File: config.mk
export PLATFORM = asap7
export DESIGN_NAME = array_multiplier_2x2
export DESIGN_NICKNAME = d
export VERILOG_FILES = /design/src/rtl/array_mult_pkg.sv /design/src/rtl/array_multiplier_2x2_half_adder.sv /design/src/rtl/array_multiplier_2x2.sv
export SDC_FILE = /design/constraint.sdc
export NUM_CORES = 1
export LEC_CHECK = 0
export BUFFER_PORTS_ARGS = -buffer_cell BUFx2_ASAP7_75t_R
export CORE_AREA = 1 1 5.1 5.3
export CORNER = BC
export DETAILED_ROUTE_END_ITERATION = 6
export DIE_AREA = 0 0 6.1 6.3
export GPL_TIMING_DRIVEN = 0
export SLEW_MARGIN = 40
export SYNTH_ARGS = -nofsm -noshare
export SYNTH_HDL_FRONTEND = slang
export SYNTH_HIERARCHICAL = 1
export SYNTH_MINIMUM_KEEP_SIZE = 0
export SYNTH_SLANG_ARGS = --single-unit
File: constraint.sdc
# times in ps, capacitances in fF
create_clock -name clk -period 100 [get_ports clk]
set_input_delay 20 -clock clk [delete_from_list [all_inputs] [get_ports clk]]
set_output_delay 20 -clock clk [all_outputs]
set_load 1 [all_outputs]
File: src/rtl/array_mult_pkg.sv
// Shared width constants for the 2x2 array multiplier.
// Operand and product widths are fixed.
package array_mult_pkg;
  localparam int OP_W   = 2;
  localparam int PROD_W = 4;
endpackage

File: src/rtl/array_multiplier_2x2_half_adder.sv
// Single-bit half adder used as a cell of the multiplier array.
// sum = a ^ b, carry = a & b.
module half_adder (
  input  logic a,
  input  logic b,
  output logic sum,
  output logic carry
);
  assign sum   = a ^ b;
  assign carry = a & b;
endmodule

File: src/rtl/array_multiplier_2x2.sv
// 2x2 unsigned array multiplier with a registered product.
// One pair accepted per cycle; 1-cycle latency.
module array_multiplier_2x2
  import array_mult_pkg::*;
(
  input  logic              clk,
  input  logic              rst,
  input  logic [OP_W-1:0]   A,
  input  logic [OP_W-1:0]   B,
  input  logic              valid_in,
  output logic [PROD_W-1:0] P,
  output logic              valid_out
);

  logic w_pp00;
  logic w_pp01;
  logic w_pp10;
  logic w_pp11;
  logic w_s1;
  logic w_c1;
  logic w_s2;
  logic w_c2;
  logic [PROD_W-1:0] w_prod;

  logic [PROD_W-1:0] r_p;
  logic              r_valid;

  assign w_pp00 = A[0] & B[0];
  assign w_pp01 = A[0] & B[1];
  assign w_pp10 = A[1] & B[0];
  assign w_pp11 = A[1] & B[1];

  half_adder u_ha1 (
    .a     (w_pp10),
    .b     (w_pp01),
    .sum   (w_s1),
    .carry (w_c1)
  );

  half_adder u_ha2 (
    .a     (w_pp11),
    .b     (w_c1),
    .sum   (w_s2),
    .carry (w_c2)
  );

  assign w_prod = {w_c2, w_s2, w_s1, w_pp00};

  // Capture the product on accepted pairs; hold otherwise.
  always_ff @(posedge clk or posedge rst) begin
    if (rst) begin
      r_p     <= '0;
      r_valid <= 1'b0;
    end else begin
      r_valid <= valid_in;
      if (valid_in) begin
        r_p <= w_prod;
      end
    end
  end

  assign P         = r_p;
  assign valid_out = r_valid;

endmodule

==> metrics.txt, run 1 <==
status=finished, violations left; failing checks=negative setup slack; Final Hold Viols=0; Port Buffer Count=11; fraction of layout cells with a size suffix above 1=60.0%; antenna viol nets, final=0; hold slack=8.87 ps; final layout net count=63; RSZ-0062 raised after global routing=yes; Worst path depth=2; initial core utilization=23.3%; DIE WIDTH=6.10 um; Crit path buffers/inverters=2; slowest library cell on the worst path=DFFASRHQNx1; commonest non-fill, non-tap cells in the layout=12 x BUFx2, 10 x BUFx3, 6 x INVx1; maxcap violations=0; core area=16.4 um^2; CTS tree=built; Initial DRC Count=0; die height=between 6 and 7 um; Root Buffer=BUFx2; Avg Synthesized Cell Area=0.136 um^2; 1st-pass router iterations=1; worst min path class=in -> async; gr ovfl total=0; Slew @ Worst Pin=between 20 and 30 ps; Fmax=9120 MHz; LEAKAGE=between 3 and 4 nW; routed length on M4=~9 um; All-Layer GR Usage=2.45%; Netlist cell types=10; row count=15; vias in the first global route=between 300 and 400; CP endpoint kind=primary output; Worst Path Required=80 ps; post-route clock period utilization=110%; CP cell instances=INVx1 > BUFx3; routed wl M3=26 um; worst vdd ir=6.04 mV; Crit Path Class=reg -> out; Final Max Tran Viols=0; setup total negative slack=-42.9 ps; CP delay by family, top=flip-flops; slew margin rel.=90.7%; R2R depth=4; RePlAce Congestion=between 0.4 and 0.5; Clock Skew=0 ps; Critical Path Start Type=flip-flop; n_diodes=0; first-pass GRT wire length=106 um; clk slew on worst S/H paths=9 ps; largest net degree at the start of global routing=8; total CTS buffers=3; Max stage delay on crit path=42 ps; M2 WL=20 um; DIE AREA=38.4 um^2; overall power=0.000215 W; commonest non-fill, non-tap cell in the layout=BUFx2; Syn Std Cell Area=3.82 um^2; synthesis-to-finish area growth=78.6%; clock sinks=5; final setup violation count=6; Syn Inst Count=28; sequential area share after synthesis=49.6%; Ports=12; routed len/inst=about 0.75 um; CP Max Fanout=2; latest clock arrival within the worst-skew pair=26 ps; WL final=approximately 64 um; WP data arrival=90 ps; post-detail-place hpwl=49.4 um; fin crit period=around 110 ps; final worst-path setup slack=-9.59 ps; vias per cell=3.44; Max Root-Sink Buffers=2; routed via count=292; P per Cell Area=between 30000 and 40000 mW/mm^2; H-tree depth=1; Synth warnings=34; flop and latch count out of synthesis=5; pre-CTS setup slack=-11.9 ps; DRC=0
## per-stage QoR
stage / utilization [%] / instance area [um^2] / instances
4_1_cts: 39.8 / 6.53 / 83
3_3_place_gp: 34.6 / 5.67 / 73
3_5_place_dp: 34.6 / 5.67 / 73
5_1_grt: 41.6 / 6.82 / 85
2_1_floorplan: - / 3.99 / 32
6_report: 41.6 / 6.82 / 85
## worst register-to-register path: cells and delay by family (launching register included)
| family | cells | stage delay, ps |
|---|---|---|
| compound gates | 1 | 16 |
| buf+inv | 2 | 29 |
| flops | 1 | 42 |
| simple gates | 1 | 6 |
## routing by layer
layer / share of wire [%] / up-vias / track usage, %
M1: - / 125 / -
M2: 31 / 142 / 3.61
M3: 41 / 17 / 3.34
M4: 14 / 8 / 1.72
M5: 14 / 0 / 3.92
M6: 0 / 0 / 0
M7: 0 / - / 0
## final timing paths
check / startpoint / to / slack (ps)
worst max-delay path: P[2] / P[2] / -10
worst min-delay path: rst / P[2] / 9
worst max register to register: P[2] / P[2] / -6
worst min register to register: P[1] / P[1] / 58
max in group asynchronous: rst / P[0] / 80
min in group clk: valid_in / valid_out / 10
## Yosys cell counts
master / n / area share, %
INVx1: 6 / 6.9
OA21x2: 3 / 8.0
TIEHIx1: 1 / 1.1
AND3x1: 1 / 2.3
XOR2x1: 2 / 9.2
INVx4: 1 / 2.3
AO21x1: 1 / 2.3
AND2x2: 5 / 11
NAND2x1: 3 / 6.9
DFFASRHQNx1: 5 / 50
## where the power goes
| group | internal [W] | total (W) | leakage (nW) | switching (W) |
|---|---|---|---|---|
| combinational | 0.0000391 | 0.0000633 | 2.69 | 0.0000242 |
| clock | 0.0000523 | 0.0000820 | 0.174 | 0.0000297 |
| sequential | 0.0000667 | 0.0000699 | 0.581 | 0.00000312 |
| total | 0.000158 | 0.000215 | 3.44 | 0.0000570 |
## timing repair
action	in CTS	in global routing
setup buffers	4	2
gates resized for setup	5	2
endpoints found under the hold margin	6	0
gates cloned	0	0
hold buffers	2	0
setup endpoints to repair	5	5
## final cells by class
| cell class | instances | area [um^2] |
|---|---|---|
| tie cells | 5 | 0.219 |
| clock buffers | 4 | 0.292 |
| well taps | 30 | 0.875 |
| repair buffers | 19 | 1.60 |
| flip-flops and latches | 5 | 1.90 |
| fillers | 92 | 9.58 |
| multi-input cells | 15 | 1.59 |
| inverters | 7 | 0.350 |
## logic make-up (layout without fill, tap and decap cells)
family / after synthesis / in the layout / synth area share (%)
AO/OA/AOI/OAI: 4 / 4 / 10.3
XOR/XNOR: 2 / 2 / 9.16
buffers and inverters: 7 / 30 / 9.16
flip-flops: 5 / 5 / 49.6
other: 1 / 5 / 1.15
AND/OR/NAND/NOR: 9 / 9 / 20.6
## flip-flops by register name, summed over array words and instances, names as in the netlist
register / cells
valid_out: 1
P: 4
No activity file was read; power rests on OpenSTA's default activity.
==> inputs of run 2 (changes only) <==
--- a/config.mk
+++ b/config.mk
@@ -10,7 +10,7 @@
 export CORNER = BC
 export DETAILED_ROUTE_END_ITERATION = 6
 export DIE_AREA = 0 0 6.1 6.3
-export GPL_TIMING_DRIVEN = 0
+export MAX_ROUTING_LAYER = M5
 export SLEW_MARGIN = 40
 export SYNTH_ARGS = -nofsm -noshare
 export SYNTH_HDL_FRONTEND = slang
==> metrics.txt, run 2 (synthesis results as in run 1) <==
status=finished, violations left; failing checks=negative setup slack; worst min path class=in -> async; RSZ-0062 raised after global routing=yes; slew margin rel.=90.8% (+0.18 points); clock power share=39.1% (+1.0 points); clk slew on worst S/H paths=9 ps (about the same); M2 WL=20 um (unchanged); All-Layer GR Usage=3.29% (+0.84 points); post-detail-place hpwl=55 um (+11%); CP cell instances=INVx1 > BUFx3; Initial DRC Count=2 (+2); final setup violation count=5 (-1); largest net degree at the start of global routing=8 (unchanged); CTS tree=built; 1st-pass router iterations=2 (+1); LEAKAGE=3.30 nW (-4.1%); first-pass GRT wire length=116 um (+9.4%); max reg flops=4 (unchanged); combinational power share=27.6% (-1.8 points); vias per cell=3.45 (+0.34%); Final Util=40.9% (-0.71 points); row count=15 (unchanged); Slew @ Worst Pin=29.3 ps (-0.576 ps); clock sinks=5 (unchanged); final cell count without fillers=85 (unchanged); n_diodes=0 (unchanged); routed via count=293 (+0.34%); fin crit period=110 ps (+0.823 ps); CP Max Fanout=2 (unchanged); fraction of layout cells with a size suffix above 1=58.2% (-1.8 points); part of the power in registers=33.3% (+0.8 points); Post-Layout Inst Area=6.71 um^2 (-1.7%); routed length on M4=5 um (-44%); setup total negative slack=-39.3 ps (+3.55 ps); antenna viol nets, final=0 (unchanged); DRC=0 (unchanged); maxcap violations=0 (unchanged); Crit Path Class=reg -> out; DIE AREA=38.4 um^2 (unchanged); Critical Path Start Type=flip-flop; core area=16.4 um^2 (unchanged); Switching Fraction=26.5% (-0.062 points); overall power=0.000210 W (-2.3%); CP endpoint kind=primary output; Cells after DPL=75 (+2.7%); H-tree depth=1 (unchanged); post-route clock period utilization=110% (+0.82 points); Ports=12 (unchanged); commonest non-fill, non-tap cell in the layout=BUFx2; initial core utilization=23.3% (unchanged); routed wl M3=31 um (+19%); Max stage delay on crit path=42 ps (about the same); Worst Path Required=80 ps (about the same); R2R depth=3 (-1); Clock Skew=0 ps (unchanged); Final Max Tran Viols=0 (unchanged); latest clock arrival within the worst-skew pair=26 ps (about the same); vias in the first global route=326 (+6.2%); commonest non-fill, non-tap cells in the layout=12 x BUFx2, 11 x BUFx3, 6 x INVx1; Root Buffer=BUFx2; Port Buffer Count=11 (unchanged); worst vdd ir=6.09 mV (+0.72%); highest metal used=M5; routed len/inst=0.753 um (unchanged); synthesis-to-finish area growth=75.6%; Final Hold Viols=0 (unchanged); Max Root-Sink Buffers=2 (unchanged); WL final=64 um (unchanged); final layout net count=63 (unchanged); final worst-path setup slack=-10.4 ps (-0.823 ps); total CTS buffers=3 (unchanged); WP data arrival=90 ps (about the same); die height=6.30 um (unchanged); Fmax=9060 MHz (-0.75%); Psw=0.0000556 W (-2.5%); Power Internal=0.000155 W (-2.2%); P per Cell Area=31300 mW/mm^2 (-0.62%); slowest library cell on the worst path=DFFASRHQNx1; fillers=96 (+4.3%); placed cell area=5.85 um^2 (+3.1%); gr ovfl total=0 (unchanged); DIE WIDTH=6.10 um (unchanged); RePlAce Congestion=0.472 (+3.1%)
==> run 2: cell types whose count changed in the layout (fill, tap and decap cells not counted) <==
cell,delta
BUFx6f,-1
BUFx3,+1
NAND2x2,-1
NAND2x1,+1
==> run 2: area by class of cell <==
| cell class | count | area, um^2 | share of cell area (%) |
|---|---|---|---|
| Clock buffer | 4 | 0.292 | 4.35 |
| Inverter | 7 | 0.350 | 5.22 |
| Timing Repair Buffer | 19 | 1.55 | 23.0 |
| Tap cell | 30 | 0.875 | 13.0 |
| Sequential cell | 5 | 1.90 | 28.3 |
| Tie cell | 5 | 0.219 | 3.26 |
| Multi-Input combinational cell | 15 | 1.53 | 22.8 |
==> run 2: per-layer routing <==
metal  up-vias  GRT usage (%)
M2         147           4.03
M5           0           3.16
M1         127              -
M6           0              -
M4           5          0.688
M7           -              -
M3          14           4.64
==> run 2: final timing paths <==
check	slack, ps	from	to
worst max-delay path	-10	P[2]	P[2]
worst min-delay path	9	rst	P[0]
worst max register to register	5	P[2]	P[2]
worst min register to register	58	P[1]	P[1]
max in group asynchronous	80	rst	P[3]
min in group clk	10	valid_in	valid_out
==> run 2: timing repair <==
action,CTS,global route
hold endpoints to repair,6,0
resized for setup,5,0
hold buffers,2,0
endpoints found under the setup margin,5,5
setup buffers,4,0
==> run 2: critical path: cells and delay by family (launching register included) <==
kind / cells / cell delay [ps]
DFF: 1 / 42
buffers and inverters: 2 / 22
==> run 2: metrics by stage <==
step	hold WS [ps]	setup slack [ps]
floorplan	10.0	2.46
global route	8.54	-14.8
global placement	25.7	-9.16
CTS	9.59	-9.13
finish	9.29	-10.4
detailed placement	25.6	-9.67
==> run 2: power groups by stage <==
| stage | Clock, W | Sequential (W) | Combinational [W] |
|---|---|---|---|
| 2_1_floorplan | 0 | 0.0000713 | 0.0000264 |
| 3_3_place_gp | 0 | 0.0000717 | 0.0000440 |
| 3_5_place_dp | 0 | 0.0000718 | 0.0000444 |
| 4_1_cts | 0.0000815 | 0.0000699 | 0.0000584 |
| 5_1_grt | 0.0000871 | 0.0000705 | 0.0000608 |
| 6_report | 0.0000821 | 0.0000700 | 0.0000580 |
==> inputs of run 3 (changes only) <==
--- a/config.mk
+++ b/config.mk
@@ -5,6 +5,7 @@
 export SDC_FILE = /design/constraint.sdc
 export NUM_CORES = 1
 export LEC_CHECK = 0
+export ABC_AREA = 1
 export BUFFER_PORTS_ARGS = -buffer_cell BUFx2_ASAP7_75t_R
 export CORE_AREA = 1 1 5.1 5.3
 export CORNER = BC
@@ -14,6 +15,4 @@
 export SLEW_MARGIN = 40
 export SYNTH_ARGS = -nofsm -noshare
 export SYNTH_HDL_FRONTEND = slang
-export SYNTH_HIERARCHICAL = 1
-export SYNTH_MINIMUM_KEEP_SIZE = 0
 export SYNTH_SLANG_ARGS = --single-unit
==> constraint.sdc (replaced) <==
# times in ps, capacitances in fF
create_clock -name clk -period 104 [get_ports clk]
set_input_delay 20.8 -clock clk [delete_from_list [all_inputs] [get_ports clk]]
set_output_delay 20.8 -clock clk [all_outputs]
set_load 1 [all_outputs]
==> metrics.txt, run 3 <==
status=finished, violations left; failing checks=negative setup slack; Reg2Reg Capture Point=P[3]; top-count cell post-synth=INVx1; latest clock arrival within the worst-skew pair=26 ps (about the same); Syn Std Cell Area=3.79 um^2 (-0.76%); row count=15 (unchanged); R2R depth=4 (+1); routed via count=286 (-2.4%); commonest non-fill, non-tap cell in the layout=BUFx2; Max Root-Sink Buffers=2 (unchanged); worst min path class=in -> reg; largest area contributor in the netlist=DFFASRHQNx1; Final Max Tran Viols=0 (unchanged); Syn Inst Count=27 (-3.6%); P per Cell Area=28700 mW/mm^2 (-8.4%); clk slew on worst S/H paths=9 ps (about the same); ys async rst share=100% (unchanged); Synth area leaders=DFFASRHQNx1 50%, AO21x2 8.1%, INVx1 6.9%; maxcap violations=0 (unchanged); All-Layer GR Usage=3.23% (-0.053 points); Root Buffer=BUFx2; Critical Path Start Type=flip-flop; CTS tree=built; flop and latch count out of synthesis=5 (unchanged); total CTS buffers=3 (unchanged); end of the critical path=P[2]; pre-CTS setup slack=15.0 ps (+24.7 ps); CP endpoint kind=primary output; Worst Setup SP=P[2]; worst vdd ir=4.56 mV (-25%); Max stage delay on crit path=41 ps (about the same); slowest library cell on the worst path=DFFASRHQNx1; DRC=0 (unchanged); final layout net count=60 (-4.8%); post-route clock period utilization=105%; sequential area share after synthesis=50.0% (+0.38 points); Slew @ Worst Pin=30.3 ps (+0.967 ps); vias per cell=3.49 (+1.2%); Avg Synthesized Cell Area=0.140 um^2 (+2.9%); fraction of layout cells with a size suffix above 1=53.8% (-4.3 points); area fraction of the dominant cell type after synthesis=50.0% (+0.38 points); core area=16.4 um^2 (unchanged); CP cell instances=INVx1 > BUFx3; Synth warnings=1 (-97%); Final Hold Viols=0 (unchanged); R2R setup slack=3 ps (-2 ps); slew margin rel.=90.5% (-0.30 points); post-detail-place hpwl=53.8 um (-2.2%); Fmax=9140 MHz; gr ovfl total=0 (unchanged); Port Buffer Count=11 (unchanged); Clock Skew=0 ps (unchanged); largest net degree at the start of global routing=6 (-2); hold slack=1.42 ps (-7.87 ps); max reg flops=4 (unchanged); vias in the first global route=268 (-18%); final setup violation count=5 (unchanged); die height=6.30 um (unchanged); RePlAce Congestion=0.507 (+7.5%); RR Startpoint=P[3]; n_diodes=0 (unchanged); WL final=62 um (-3.1%); overall power=0.000187 W (-11%); 1st-pass router iterations=1 (-1); fillers=102 (+6.3%); LEAKAGE=3.20 nW (-3.1%); antenna viol nets, final=0 (unchanged); Synth Flop Type=DFFASRHQNx1; final worst-path setup slack=-5.45 ps (+4.97 ps); routed len/inst=0.756 um (+0.42%); RSZ-0062 raised after global routing=yes; CP Max Fanout=2 (unchanged); DIE WIDTH=6.10 um (unchanged); Netlist cell types=13 (+3); first-pass GRT wire length=105 um (-9.5%); H-tree depth=1 (unchanged); initial core utilization=23.1% (-0.18 points); WP data arrival=89 ps (-2 ps); DIE AREA=38.4 um^2 (unchanged); Initial DRC Count=0 (-2); Worst Path Required=83 ps (+3 ps); Synth top cells by count=6 x INVx1, 5 x DFFASRHQNx1, 3 x AO21x2, 3 x NAND2x1, 2 x NOR2x1; synthesis-to-finish area growth=71.9%; Crit Path Class=reg -> out; clock sinks=5 (unchanged); commonest non-fill, non-tap cells in the layout=11 x BUFx2, 10 x BUFx3, 6 x INVx1; fin crit period=109 ps; Ports=12 (unchanged)
[run 3: stage by stage]
stage	setup TNS [ps]	std cells	instance area [um^2]	util (%)
floorplan	0	31	3.97	-
global placement	0	72	5.64	34.4
detailed placement	0	72	5.64	34.4
CTS	-23.5	81	6.43	39.2
global route	-35.6	82	6.52	39.7
finish	-19.5	82	6.52	39.7
[run 3: final cells by class]
type / count / area (um^2) / area share [%]
Sequential cell: 5 / 1.90 / 29.1
Multi-Input combinational cell: 14 / 1.50 / 23.0
Timing Repair Buffer: 17 / 1.39 / 21.3
Tap cell: 30 / 0.875 / 13.4
Inverter: 7 / 0.350 / 5.37
Clock buffer: 4 / 0.292 / 4.47
Tie cell: 5 / 0.219 / 3.36
[run 3: worst min path at each step]
stage,cells past startpoint,end,slack [ps],from
after floorplan,0,valid_out,11,valid_in
after global placement,1,valid_out,29,valid_in
after detailed placement,1,valid_out,29,valid_in
after CTS,1,valid_out,0.9,valid_in
after global routing,1,valid_out,0.2,valid_in
final,1,valid_out,1,valid_in
[run 3: critical path, delay by kind of cell (launching register included)]
family	cells	cell delay, ps
flops	1	41
buf+inv	2	21
[run 3: kinds of logic after synthesis]
| logic type | share of synthesized area, % |
|---|---|
| AO/OA/AOI/OAI | 11.2 |
| flip-flops | 50.0 |
| XOR/XNOR | 4.62 |
| AND/OR/NAND/NOR | 23.8 |
| buffers and inverters | 9.23 |
| other | 1.15 |
[run 3: per-layer routing]
metal  share of wire (%)  wire (um)  track usage [%]
M7                     0          0                -
M6                     0          0                -
M5                   8.1          5             3.16
M4                   8.1          5             1.15
M3                    42         26             3.58
M2                    39         24             4.74
[run 3: report_power, final]
part / leakage (nW) / total [W] / switching [W] / internal [W]
clock network: 0.174 / 0.0000791 / 0.0000287 / 0.0000503
registers: 0.550 / 0.0000596 / 0.00000188 / 0.0000577
logic: 2.48 / 0.0000484 / 0.0000222 / 0.0000262
total: 3.20 / 0.000187 / 0.0000528 / 0.000134
[run 3: what timing repair did]
action                                 in CTS  in global routing
hold buffers                                1                  0
gates resized for setup                     5                  0
setup endpoints to repair                   5                  5
setup buffers                               4                  1
endpoints found under the hold margin       5                  0
